### src/rtl/i2c_pkg.sv
// Shared I2C definitions: target FSM state encoding, byte length and the
// ACK/NACK bus levels. The ACK/NACK constants are also used by the master
// controller.
package i2c_pkg;

    typedef enum logic [2:0] {
        ST_IDLE,
        ST_ADDR,
        ST_ADDR_ACK,
        ST_WRITE_DATA,
        ST_WRITE_ACK,
        ST_READ_DATA,
        ST_READ_ACK,
        ST_IGNORE
    } i2c_state_t;

    localparam int unsigned BYTE_BITS = 8;

    localparam logic ACK  = 1'b0;
    localparam logic NACK = 1'b1;

endpackage

### src/rtl/i2c_line_monitor.sv
// I2C line conditioning: SYNC_STAGES-deep synchronizers on SCL and SDA,
// followed by a one-flop edge register on each synchronized line.
//   clock, reset : system clock, asynchronous active-high reset
//   SCL, SDAIn   : raw bus pins (asynchronous)
//   SCLRise/Fall : one-cycle strobes on synchronized SCL edges
//   StartSeen    : synced SDA fell while synced SCL stayed high
//   StopSeen     : synced SDA rose while synced SCL stayed high
//   SDASync      : synchronized SDA level
module i2c_line_monitor #(
    parameter int unsigned SYNC_STAGES = 2
) (
    input  logic clock,
    input  logic reset,
    input  logic SCL,
    input  logic SDAIn,
    output logic SCLRise,
    output logic SCLFall,
    output logic StartSeen,
    output logic StopSeen,
    output logic SDASync
);

    logic [SYNC_STAGES-1:0] scl_sync_q, scl_sync_d;
    logic [SYNC_STAGES-1:0] sda_sync_q, sda_sync_d;
    logic                   scl_prev_q, scl_prev_d;
    logic                   sda_prev_q, sda_prev_d;
    logic                   scl_s;
    logic                   sda_s;

    assign scl_s = scl_sync_q[SYNC_STAGES-1];
    assign sda_s = sda_sync_q[SYNC_STAGES-1];

    always_comb begin
        scl_sync_d = {scl_sync_q[SYNC_STAGES-2:0], SCL};
        sda_sync_d = {sda_sync_q[SYNC_STAGES-2:0], SDAIn};
        scl_prev_d = scl_s;
        sda_prev_d = sda_s;
    end

    // Idle bus level is high, so reset to 1 to avoid spurious edges.
    always_ff @(posedge clock or posedge reset) begin
        if (reset) begin
            scl_sync_q <= '1;
            sda_sync_q <= '1;
            scl_prev_q <= 1'b1;
            sda_prev_q <= 1'b1;
        end else begin
            scl_sync_q <= scl_sync_d;
            sda_sync_q <= sda_sync_d;
            scl_prev_q <= scl_prev_d;
            sda_prev_q <= sda_prev_d;
        end
    end

    // START/STOP need SCL high in both the current and previous sample, so
    // an SCL edge coinciding with an SDA edge counts as a data bit.
    always_comb begin
        SCLRise   = scl_s & ~scl_prev_q;
        SCLFall   = ~scl_s & scl_prev_q;
        StartSeen = scl_s & scl_prev_q & sda_prev_q & ~sda_s;
        StopSeen  = scl_s & scl_prev_q & ~sda_prev_q & sda_s;
        SDASync   = sda_s;
    end

endmodule

### src/rtl/i2c_target_responder.sv
// I2C target responder. Matches a 7-bit ADDRESS, ACKs it, receives write
// bytes (ACKing each) and shifts out local read bytes.
//   clock, reset   : system clock (>= 8x SCL), asynchronous active-high reset
//   SCL, SDAIn     : bus pins; SDADriveLow is the open-drain pull-down enable
//   TxData         : read byte, latched when TxRequest pulses
//   TxRequest      : one-cycle pulse as TxData is latched
//   RxData/RxValid : last written byte and its one-cycle update strobe
//   ReadNotWrite   : R/W bit of the current matched transfer
//   Busy           : high from address match until STOP / START
module i2c_target_responder
    import i2c_pkg::*;
#(
    parameter logic [6:0]  ADDRESS     = 7'h3C,
    parameter int unsigned SYNC_STAGES = 2
) (
    input  logic       clock,
    input  logic       reset,
    input  logic       SCL,
    input  logic       SDAIn,
    output logic       SDADriveLow,
    input  logic [7:0] TxData,
    output logic       TxRequest,
    output logic [7:0] RxData,
    output logic       RxValid,
    output logic       ReadNotWrite,
    output logic       Busy
);

    localparam logic [3:0] CNT_FULL = 4'(BYTE_BITS);
    localparam logic [3:0] CNT_LAST = 4'(BYTE_BITS - 1);

    logic scl_rise, scl_fall, start_seen, stop_seen, sda_sync;

    i2c_line_monitor #(
        .SYNC_STAGES(SYNC_STAGES)
    ) u_line_monitor (
        .clock    (clock),
        .reset    (reset),
        .SCL      (SCL),
        .SDAIn    (SDAIn),
        .SCLRise  (scl_rise),
        .SCLFall  (scl_fall),
        .StartSeen(start_seen),
        .StopSeen (stop_seen),
        .SDASync  (sda_sync)
    );

    i2c_state_t state_q, state_d;
    logic [3:0] bit_cnt_q, bit_cnt_d;
    logic [7:0] shift_q, shift_d;
    logic [7:0] tx_shift_q, tx_shift_d;
    logic [7:0] rx_data_q, rx_data_d;
    logic       rx_valid_q, rx_valid_d;
    logic       tx_request_q, tx_request_d;
    logic       sda_drive_low_q, sda_drive_low_d;
    logic       read_not_write_q, read_not_write_d;
    logic       busy_q, busy_d;

    always_ff @(posedge clock or posedge reset) begin
        if (reset) begin
            state_q          <= ST_IDLE;
            bit_cnt_q        <= '0;
            shift_q          <= '0;
            tx_shift_q       <= '0;
            rx_data_q        <= '0;
            rx_valid_q       <= 1'b0;
            tx_request_q     <= 1'b0;
            sda_drive_low_q  <= 1'b0;
            read_not_write_q <= 1'b0;
            busy_q           <= 1'b0;
        end else begin
            state_q          <= state_d;
            bit_cnt_q        <= bit_cnt_d;
            shift_q          <= shift_d;
            tx_shift_q       <= tx_shift_d;
            rx_data_q        <= rx_data_d;
            rx_valid_q       <= rx_valid_d;
            tx_request_q     <= tx_request_d;
            sda_drive_low_q  <= sda_drive_low_d;
            read_not_write_q <= read_not_write_d;
            busy_q           <= busy_d;
        end
    end

    always_comb begin
        state_d          = state_q;
        bit_cnt_d        = bit_cnt_q;
        shift_d          = shift_q;
        tx_shift_d       = tx_shift_q;
        rx_data_d        = rx_data_q;
        rx_valid_d       = 1'b0;
        tx_request_d     = 1'b0;
        sda_drive_low_d  = sda_drive_low_q;
        read_not_write_d = read_not_write_q;
        busy_d           = busy_q;

        if (stop_seen) begin
            state_d         = ST_IDLE;
            bit_cnt_d       = '0;
            sda_drive_low_d = 1'b0;
            busy_d          = 1'b0;
        end else if (start_seen) begin
            state_d         = ST_ADDR;
            bit_cnt_d       = '0;
            sda_drive_low_d = 1'b0;
            busy_d          = 1'b0;
        end else begin
            unique case (state_q)
                ST_IDLE: ;

                ST_ADDR: begin
                    if (scl_rise && bit_cnt_q != CNT_FULL) begin
                        shift_d   = {shift_q[6:0], sda_sync};
                        bit_cnt_d = bit_cnt_q + 4'd1;
                    end else if (scl_fall && bit_cnt_q == CNT_FULL) begin
                        bit_cnt_d = '0;
                        if (shift_q[7:1] == ADDRESS) begin
                            sda_drive_low_d  = 1'b1;
                            read_not_write_d = shift_q[0];
                            busy_d           = 1'b1;
                            state_d          = ST_ADDR_ACK;
                        end else begin
                            state_d = ST_IGNORE;
                        end
                    end
                end

                ST_ADDR_ACK: begin
                    if (scl_fall) begin
                        bit_cnt_d = '0;
                        if (read_not_write_q) begin
                            tx_shift_d      = TxData;
                            tx_request_d    = 1'b1;
                            sda_drive_low_d = ~TxData[7];
                            state_d         = ST_READ_DATA;
                        end else begin
                            sda_drive_low_d = 1'b0;
                            state_d         = ST_WRITE_DATA;
                        end
                    end
                end

                ST_WRITE_DATA: begin
                    if (scl_rise && bit_cnt_q != CNT_FULL) begin
                        shift_d   = {shift_q[6:0], sda_sync};
                        bit_cnt_d = bit_cnt_q + 4'd1;
                        if (bit_cnt_q == CNT_LAST) begin
                            rx_data_d  = {shift_q[6:0], sda_sync};
                            rx_valid_d = 1'b1;
                        end
                    end else if (scl_fall && bit_cnt_q == CNT_FULL) begin
                        bit_cnt_d       = '0;
                        sda_drive_low_d = 1'b1;
                        state_d         = ST_WRITE_ACK;
                    end
                end

                ST_WRITE_ACK: begin
                    if (scl_fall) begin
                        bit_cnt_d       = '0;
                        sda_drive_low_d = 1'b0;
                        state_d         = ST_WRITE_DATA;
                    end
                end

                // Bit 7 is already on the bus at entry; the counter tracks
                // the falls that present bits 6..0 and then the release.
                ST_READ_DATA: begin
                    if (scl_fall) begin
                        if (bit_cnt_q == CNT_LAST) begin
                            bit_cnt_d       = '0;
                            sda_drive_low_d = 1'b0;
                            state_d         = ST_READ_ACK;
                        end else begin
                            tx_shift_d      = {tx_shift_q[6:0], 1'b0};
                            sda_drive_low_d = ~tx_shift_q[6];
                            bit_cnt_d       = bit_cnt_q + 4'd1;
                        end
                    end
                end

                // bit_cnt = 1 records a master ACK seen on this SCL-rise.
                ST_READ_ACK: begin
                    if (scl_rise) begin
                        if (sda_sync == NACK) begin
                            bit_cnt_d = '0;
                            state_d   = ST_IGNORE;
                        end else begin
                            bit_cnt_d = 4'd1;
                        end
                    end else if (scl_fall && bit_cnt_q == 4'd1) begin
                        bit_cnt_d       = '0;
                        tx_shift_d      = TxData;
                        tx_request_d    = 1'b1;
                        sda_drive_low_d = ~TxData[7];
                        state_d         = ST_READ_DATA;
                    end
                end

                ST_IGNORE: sda_drive_low_d = 1'b0;

                default: begin
                    state_d         = ST_IDLE;
                    bit_cnt_d       = '0;
                    sda_drive_low_d = 1'b0;
                end
            endcase
        end
    end

    always_comb begin
        SDADriveLow  = sda_drive_low_q;
        TxRequest    = tx_request_q;
        RxData       = rx_data_q;
        RxValid      = rx_valid_q;
        ReadNotWrite = read_not_write_q;
        Busy         = busy_q;
    end

endmodule

### config.mk
export PLATFORM = asap7
export DESIGN_NAME = i2c_target_responder
export DESIGN_NICKNAME = d
export VERILOG_FILES = /design/src/rtl/i2c_pkg.sv /design/src/rtl/i2c_line_monitor.sv /design/src/rtl/i2c_target_responder.sv
export SDC_FILE = /design/constraint.sdc
export NUM_CORES = 1
export LEC_CHECK = 0
export ABC_CLOCK_PERIOD_IN_PS = 480
export BUFFER_PORTS_ARGS = -buffer_cell BUFx2_ASAP7_75t_R
export CAP_MARGIN = 20
export CORE_ASPECT_RATIO = 0.75
export CORE_MARGIN = 0.5
export CORE_UTILIZATION = 50
export CORNER = BC
export CTS_CLUSTER_SIZE = 24
export DETAILED_ROUTE_END_ITERATION = 7
export HOLD_SLACK_MARGIN = 2.0
export PLACE_DENSITY = 0.81
export SYNTH_ARGS = -nofsm -noshare
export SYNTH_HDL_FRONTEND = slang
export SYNTH_HIERARCHICAL = 1
export SYNTH_MINIMUM_KEEP_SIZE = 0
export SYNTH_SLANG_ARGS = --single-unit
export TNS_END_PERCENT = 30
### constraint.sdc
# times in ps, capacitances in fF
create_clock -name clock -period 480 [get_ports clock]
set_input_delay 96 -clock clock [delete_from_list [all_inputs] [get_ports clock]]
set_output_delay 96 -clock clock [all_outputs]
set_load 3 [all_outputs]
==> results of run 1 <==
-- registers in the layout, indices dropped and copies added, names as in the netlist --
name	count
u_line_monitor/scl_prev_q	1
u_line_monitor/sda_prev_q	1
u_line_monitor/sda_sync_q	2
u_line_monitor/scl_sync_q	2
RxData	8
ReadNotWrite	1
SDADriveLow	1
bit_cnt_q	4
Busy	1
state_q	3
shift_q	8
tx_shift_q	7
RxValid	1
TxRequest	1
-- cell usage in the layout (no fill, tap or decap), drive strengths merged --
cell type / count
NAND2: 25
OR5: 1
OAI21: 6
TIEHI: 41
AND4: 8
NOR3: 1
AOI211: 1
NAND3: 1
AND3: 18
DFFASRHQN: 41
OA31: 2
OA211: 12
AND5: 3
OR2: 4
AOI21: 16
AO21: 16
AND2: 10
OA21: 14
OR4: 4
BUF: 32
NOR2: 9
AO32: 2
AOI22: 1
OR3: 2
INV: 36
-- worst max-delay path: cells and delay by family (launching register included) --
family / cells / cell delay (ps)
AND/OR/NAND/NOR: 6 / 195
AO/OA/AOI/OAI: 1 / 29
flip-flops: 1 / 52
-- logic make-up (layout without fill, tap and decap cells) --
group,count (synthesis),in the layout,share of synthesized area [%]
and+or+nand+nor,86,86,23.5
AOI/OAI and AO/OA,70,70,22.3
buffers and inverters,50,68,9.33
DFF,41,41,44.6
other,2,41,0.251
-- worst min path at each step --
stage,start,end,slack [ps],depth (start not counted)
2_1_floorplan,u_line_monitor/scl_sync_q[0],u_line_monitor/scl_sync_q[1],31,1
3_3_place_gp,u_line_monitor/scl_sync_q[0],u_line_monitor/scl_sync_q[1],31,1
3_5_place_dp,u_line_monitor/sda_sync_q[0],u_line_monitor/sda_sync_q[1],32,1
4_1_cts,u_line_monitor/sda_sync_q[0],u_line_monitor/sda_sync_q[1],32,1
5_1_grt,u_line_monitor/scl_sync_q[0],u_line_monitor/scl_sync_q[1],34,1
6_report,u_line_monitor/sda_sync_q[0],u_line_monitor/sda_sync_q[1],32,1
-- report_power, final --
part / total [mW] / internal, mW / leakage (nW) / switching (mW)
Clock: 0.0700 / 0.0273 / 0.462 / 0.0428
Sequential: 0.212 / 0.156 / 4.62 / 0.0566
Combinational: 0.262 / 0.122 / 14.4 / 0.140
-- stage by stage --
stage,std cells,util [%],hold WS [ps]
floorplan,288,-,30.8
global placement,349,56.9,31.1
detailed placement,349,56.9,31.9
CTS,357,58.0,32.3
global route,358,58.3,33.9
finish,358,58.3,31.8
-- routing by layer --
layer | track usage [%] | share of wire [%] | up-vias
M1 | - | - | 913
M2 | 22.5 | 40 | 1303
M7 | 0 | 0 | -
M6 | 0 | 0 | 0
M3 | 14.8 | 46 | 167
M5 | 2.15 | 1.9 | 0
M4 | 2.81 | 12 | 18
-- area by class of cell --
| class | count | area, µm² | area share, % |
|---|---|---|---|
| Tap cell | 52 | 1.52 | 3.88 |
| Clock inverter | 1 | 0.0729 | 0.186 |
| Sequential cell | 41 | 15.5 | 39.7 |
| Inverter | 35 | 1.62 | 4.14 |
| Timing Repair Buffer | 25 | 1.98 | 5.07 |
| Clock buffer | 7 | 0.612 | 1.57 |
| Tie cell | 41 | 1.79 | 4.58 |
| Multi-Input combinational cell | 156 | 16.0 | 40.8 |
-- synth_stat cells, drive strengths merged --
cell type,number,share of area (%)
AND2,10,2.7
AND3,18,4.6
AND4,8,2.4
AND5,3,1.0
AO21,16,4.0
AO32,2,0.67
AOI21,16,5.4
AOI211,1,0.50
AOI22,1,0.42
BUF,15,4.7
DFFASRHQN,41,45
INV,35,4.6
NAND2,25,6.6
NAND3,1,0.46
NOR2,9,2.3
NOR3,1,0.46
OA21,14,4.1
OA211,12,4.0
OA31,2,1.3
OAI21,6,2.0
OR2,4,1.0
OR3,2,0.50
OR4,4,1.2
OR5,1,0.33
TIEHI,2,0.25
==> impl_metrics.ini, run 1 <==
[setup_path]
required_ps = 507
endpoint_kind = register
critPathLaunch = u_line_monitor/scl_prev_q
r2r_slack_ps = 183
r2r_cells = 7
cp_data_arrival_time_ps = 324
crit_top_cell = NOR2x1
criticalPathCategory = reg -> reg
path_max_fanout = 17
slowest_delay_ps = 66
r2r-start = u_line_monitor/scl_prev_q
crit_path_cell_trace = NOR2x1 -> AND3x2 -> NOR2x1 -> AND3x1 -> AND2x4 -> AND4x1 -> OA21x2
timing.rr.end = RxData[3]
critPathCapture = RxData[3]
slowest_stage = AND4x1
start_kind = register

[cts]
cts_setup_buffers = 0
clock_sinks = 41
clk_path_buf_depth = 2
clkSlewWorstSetupHoldPaths_ps = 28
cts_root_buf = BUFx2
cts_hold_buf = 0
cts_resized = 0
cts_buffers = 5
cts_tree = done
insertion_delay_ps = 40
htreeDepth = 2

[timing]
tightest_slew_ps = 114
fin_worst_skew_ps = 3.78
timing.final.crit_share_pct = 61.9
max_slew_margin_pct = 64.3
maxSlewViolCount = 0
setup_viol = 0
finalHoldViolCount = 0
timing.fmax_mhz = 3360
setup_tns_ps = 0
rsz0062_at_grt = false
setup_ws_ps = 183
fin_crit_ps = 297

[grt]
grt_max_degree = 36
track_usage_pct = 8.54
grt_pass1_vias = 2128
grt_overflow = 0
grt_pass1_wl_um = 958

[power_and_ir_drop]
p_leak_nw = 19.4
total_power_mw = 0.545
ir_drop_v = 0.00364
power_density_mw_per_mm2 = 13900

[route]
drt_iter0_drc = 66
wire_per_inst_um = 1.60
firstDrtPassIters = 4
wl_m3_um = 263
vias = 2401
wl_m4_um = 69
drcViolationCount = 0
postRouteAntennaNets = 0
via_per_inst = 6.71
route.layer.m2.wl_um = 228
routed_wl_um = 573

[logic_synthesis]
postSynthCellCount = 249
yosysSeqAreaShare_pct = 44.6
ys_ff_latch = 41
syn_avg_cell_area_um2 = 0.140
ys_types = 35
syn_area_um2 = 34.9
yosysWarnings = 33

[floorplanning]
coreArea_um2 = 67.1
ioPinCount = 25
die_h_um = 8.23
initial_utilization_pct = 52.0
std_cell_rows = 26
die_w_um = 10.6
die_area_um2 = 87.6

[placed_design]
gp_congestion = 0.554
port_buffers = 24
dp_hpwl_um = 421
placed_cell_area_um2 = 38.2
post-place-ws_ps = 191

[finish]
syn2layout_area_growth_pct = 12.2
final_area_um2 = 39.1
nFillCells = 375
drive_above_1_share_pct = 28.1
nets = 317
antenna_cells = 0

[run_status]
status = finished, final reports clean

[min_path]
min_path_type = reg -> reg

[run]
cap_violations = 0
Power figures use the tool's default switching activity.
==> inputs of run 2 (changes only) <==
- ABC_CLOCK_PERIOD_IN_PS: 480 -> 270
- PLACE_DENSITY: 0.81 -> 0.83
- clock period: 480 -> 270 ps (I/O delays scaled with it)
==> run 2 against run 1 <==
Against the previous run:
- clock skew grew 0.41 ps
- sequential cell count did not move
- core utilization increased by 0.48 points
- hold slack worse by 23 ps
- routed wire length is 2.8% higher
- global-route usage increased by 0.42 points
- combinational power rose by 94%
- first-iteration DRC count down 32%
- maximum frequency rose by 22%
- power rose by 80%
- design area increased by 0.82%
- critical path type unchanged
==> impl_metrics.ini, run 2 (synthesis results as in run 1) <==
[cts]
cts_resized = 0
cts_tree = done
insertion_delay_ps = 41
cts_hold_buf = 0
cts_buffers = 5
cts_root_buf = BUFx2
clock_sinks = 41
cts_setup_buffers = 0
clk_path_buf_depth = 2
clkSlewWorstSetupHoldPaths_ps = 30
htreeDepth = 2

[setup_path]
slowest_stage = DFFASRHQNx1
crit_buf_inv = 0
crit_top_cell = NOR2x1
required_ps = 299
start_kind = register
crit_path_cell_trace = NOR2x1 -> AND3x2 -> NOR2x1 -> AND5x1 -> AOI22x1 -> AND4x2 -> OA211x2 -> AO21x1
criticalPathCategory = reg -> reg
critPathLaunch = u_line_monitor/scl_prev_q
slowest_delay_ps = 53
r2r-start = u_line_monitor/scl_prev_q
endpoint_kind = register
cp_data_arrival_time_ps = 272
cp_top_family = simple AND/OR/NAND/NOR gates
path_max_fanout = 10

[run_status]
status = finished, final reports clean

[timing]
setup_ws_ps = 27.3
tightest_slew_ps = 104
hold-worst-slack_ps = 8.87
timing.fmax_mhz = 4120
finalHoldViolCount = 0
maxSlewViolCount = 0
rsz0062_at_grt = false
fin_worst_skew_ps = 4.19
max_slew_margin_pct = 67.4
fin_crit_ps = 243
setup_viol = 0
timing.final.crit_share_pct = 89.9
setup_tns_ps = 0

[min_path]
min_from = SCL
min_path_type = in -> reg

[floorplanning]
die_h_um = 8.23
die_area_um2 = 87.6
std_cell_rows = 26
initial_utilization_pct = 52.0
die_w_um = 10.6
coreArea_um2 = 67.1
ioPinCount = 25

[run]
cap_violations = 0

[finish]
multiInputGateArea_um2 = 16.0
antenna_cells = 0
seq_area_um2 = 15.5
final_area_um2 = 39.4
nFillCells = 354
fin_util_pct = 58.8
layout.cells.most_common_list = DFFASRHQNx1, TIEHIx1, INVx1, BUFx2, NAND2x1
nets = 323
drive_above_1_share_pct = 29.5
syn2layout_area_growth_pct = 13.1

[grt]
grt_pass1_wl_um = 975
grt_pass1_vias = 2115
track_usage_pct = 8.96
grt_overflow = 0
grt_max_degree = 21

[power_and_ir_drop]
p_leak_nw = 19.7
ir_drop_v = 0.00646
power_density_mw_per_mm2 = 24800

[route]
wire_per_inst_um = 1.62
vias = 2391
postRouteAntennaNets = 0
via_per_inst = 6.57
routed_wl_um = 589
firstDrtPassIters = 4
drt_iter0_drc = 45
drcViolationCount = 0

[placed_design]
post-place-ws_ps = 34.6
port_buffers = 24
dp_hpwl_um = 445
gp_congestion = 0.601
placed_cell_area_um2 = 38.8
run 2: changes by cell type in the layout (fill, tap and decap cells not counted):
cell / change
INVx5: +1
BUFx12: -1
BUFx2: -1
BUFx3: +7
BUFx8: -1
INVx4: +1
run 2: layout make-up:
cell class	count	share of cell area [%]
clock buffer	5	0.924
clock inverter	3	0.665
inverter	35	4.10
multi-input combinational	156	40.5
sequential	41	39.4
tap	52	3.84
tie	41	4.55
timing repair buffer	31	5.99
run 2: worst register-to-register path: cells and delay by family, from the launching register on:
family / cells / stage delay, ps
flip-flops: 1 / 53
AND/OR/NAND/NOR: 5 / 132
AO/OA/AOI/OAI: 3 / 47
run 2: layer usage:
| layer | GRT usage, % | routed length, µm | vias to the layer above |
|---|---|---|---|
| M1 | - | - | 925 |
| M2 | 23.8 | 236 | 1292 |
| M3 | 15.8 | 277 | 153 |
| M4 | 2.16 | 63 | 21 |
| M5 | 2.45 | 11 | 0 |
| M6 | 0 | 0 | 0 |
| M7 | 0 | 0 | - |
run 2: metrics by stage:
| step | cells | power, mW |
|---|---|---|
| floorplan | 288 | 0.824 |
| global placement | 356 | 0.857 |
| detailed placement | 356 | 0.862 |
| CTS | 364 | 0.978 |
| global route | 364 | 1.01 |
| finish | 364 | 0.980 |
run 2: final timing paths:
kind	endpoint	slack, ps	cells past startpoint
min	u_line_monitor/scl_sync_q[0]	9	1
max reg2reg	state_q[0]	27	8
max in group asynchronous	shift_q[2]	169	3
min in group asynchronous	u_line_monitor/sda_prev_q	22	2
min reg2reg	u_line_monitor/scl_sync_q[1]	32	1
max	state_q[0]	27	8
run 2: power by group:
part           switching, mW  internal, mW
logic                  0.280         0.229
registers             0.0756         0.277
clock network         0.0850        0.0334
==> inputs of run 3 (changes only) <==
- ABC_CLOCK_PERIOD_IN_PS: 270 -> 255
- PLACE_DENSITY: 0.83 -> 0.81
- clock period: 270 -> 255 ps (I/O delays scaled with it)
==> run 3 against run 2 <==
Against the previous run:
- global-route usage barely moved
- hold slack got worse by 0.46 ps
- routed wire length rose by 3.9%
- sequential cell count did not move
- design area rose by 0.37%
- die area did not move
- cell count rose by 0.27%
- maximum frequency fell by 1.7%
- combinational power rose by 6.5%
- via count rose by 2.3%
- clock power rose by 10%
- core utilization rose by 0.22 points
- critical endpoint unchanged
- highest routed layer is now M6
==> impl_metrics.ini, run 3 (synthesis results as in run 1) <==
[cts]
clkSlewWorstSetupHoldPaths_ps = 28
htreeDepth = 2
cts_hold_buf = 0
cts_setup_buffers = 0
cts_resized = 0
clock_sinks = 41
insertion_delay_ps = 39
cts_tree = done
cts_root_buf = BUFx2
clk_path_buf_depth = 2
cts_buffers = 5

[finish]
drive_above_1_share_pct = 29.7
antenna_cells = 0
layout.cells.most_common_list = DFFASRHQNx1, TIEHIx1, INVx1, BUFx2, NAND2x1
syn2layout_area_growth_pct = 13.6
nets = 324
final_cells = 365
final_area_um2 = 39.6

[grt]
grt_pass1_vias = 2144
grt_max_degree = 36
grt_overflow = 0
grt_pass1_wl_um = 984
track_usage_pct = 8.95

[placed_design]
dp_hpwl_um = 454
dp.cells = 357
port_buffers = 24
gp_congestion = 0.573
placed_cell_area_um2 = 38.9

[power_and_ir_drop]
p_sw_mw = 0.456
ir_drop_v = 0.00682
power_density_mw_per_mm2 = 26300
swShare_pct = 43.7
combPwrFrac_pct = 52.0
p_leak_nw = 19.9
clkPwrFrac_pct = 12.5
seqPwrFrac_pct = 35.6
internal-power_mw = 0.587

[floorplanning]
std_cell_rows = 26
ioPinCount = 25
die_w_um = 10.6
die_h_um = 8.23
coreArea_um2 = 67.1
die_area_um2 = 87.6
initial_utilization_pct = 52.0

[route]
firstDrtPassIters = 4
wire_per_inst_um = 1.68
postRouteAntennaNets = 0
routed_wl_um = 612
via_per_inst = 6.70
drt_iter0_drc = 70
drcViolationCount = 0
vias = 2447

[timing]
maxSlewViolCount = 0
finalHoldViolCount = 0
fin_crit_ps = 247
rsz0062_at_grt = false
fin_worst_skew_ps = 3.68
setup_viol = 0
timing.final.crit_share_pct = 96.8
max_slew_margin_pct = 74.1
hold-worst-slack_ps = 8.41
tightest_slew_ps = 82.7
timing.fmax_mhz = 4050
setup_tns_ps = 0

[setup_path]
start_kind = register
path_max_fanout = 8
criticalPathCategory = reg -> reg
cp_data_arrival_time_ps = 274
r2r_cells = 9
endpoint_kind = register
required_ps = 282

[min_path]
min_path_cells = 1
min_path_type = in -> reg

[run_status]
status = finished, final reports clean

[run]
cap_violations = 0
-- run 3: cell count changes in the layout (fill, tap and decap cells not counted), sizes merged --
cell and change:
BUF +3, INV -2
-- run 3: path summary, 6_finish.rpt --
| check | startpoint | to | slack (ps) |
|---|---|---|---|
| min in group asynchronous | reset | u_line_monitor/scl_sync_q[1] | 21 |
| worst max-delay path | u_line_monitor/scl_prev_q | state_q[0] | 8 |
| worst min register to register | u_line_monitor/scl_sync_q[0] | u_line_monitor/scl_sync_q[1] | 29 |
| worst min-delay path | SCL | u_line_monitor/scl_sync_q[0] | 8 |
| max in group asynchronous | reset | shift_q[7] | 198 |
| worst max register to register | u_line_monitor/scl_prev_q | state_q[0] | 8 |
-- run 3: power by group through the flow --
stage / clock network [mW] / registers (mW) / logic, mW
5_1_grt: 0.138 / 0.377 / 0.559
6_report: 0.130 / 0.371 / 0.542
2_1_floorplan: 0 / 0.356 / 0.517
3_3_place_gp: 0 / 0.377 / 0.529
3_5_place_dp: 0 / 0.377 / 0.535
4_1_cts: 0.131 / 0.371 / 0.537
-- run 3: cell type report --
cell class / instances / area [µm²]
multi-input cells: 156 / 16.0
fillers: 342 / 27.5
inverters: 35 / 1.62
well taps: 52 / 1.52
clock inverters: 1 / 0.0729
repair buffers: 32 / 2.45
flip-flops and latches: 41 / 15.5
clock buffers: 7 / 0.612
tie cells: 41 / 1.79
-- run 3: critical path, cell delays in order, from the launching register on --
cell         delay (ps)
DFFASRHQNx1          53
NOR2x1               14
AND3x2               25
NOR2x1               24
BUFx3                26
AND2x2               17
OAI21x1               7
AND4x2               33
OA211x2              21
AO21x1               11
-- run 3: metrics by stage --
step	setup WS, ps	power [mW]	utilization [%]
after floorplan	24.5	0.873	-
after detailed placement	14.9	0.912	58.0
final	8.22	1.04	59.0
after global placement	21.6	0.906	58.0
after global routing	0.636	1.07	59.0
after CTS	9.63	1.04	59.0
-- run 3: routing by layer --
| layer | vias to the layer above | track usage, % | wire (µm) | share of wire (%) |
|---|---|---|---|---|
| M1 | 927 | - | - | - |
| M2 | 1314 | 22.0 | 223 | 36 |
| M3 | 184 | 17.2 | 303 | 50 |
| M4 | 20 | 2.76 | 72 | 12 |
| M5 | 2 | 1.81 | 11 | 1.8 |
| M6 | 0 | 0 | 1 | 0.16 |
| M7 | - | 0 | 0 | 0 |
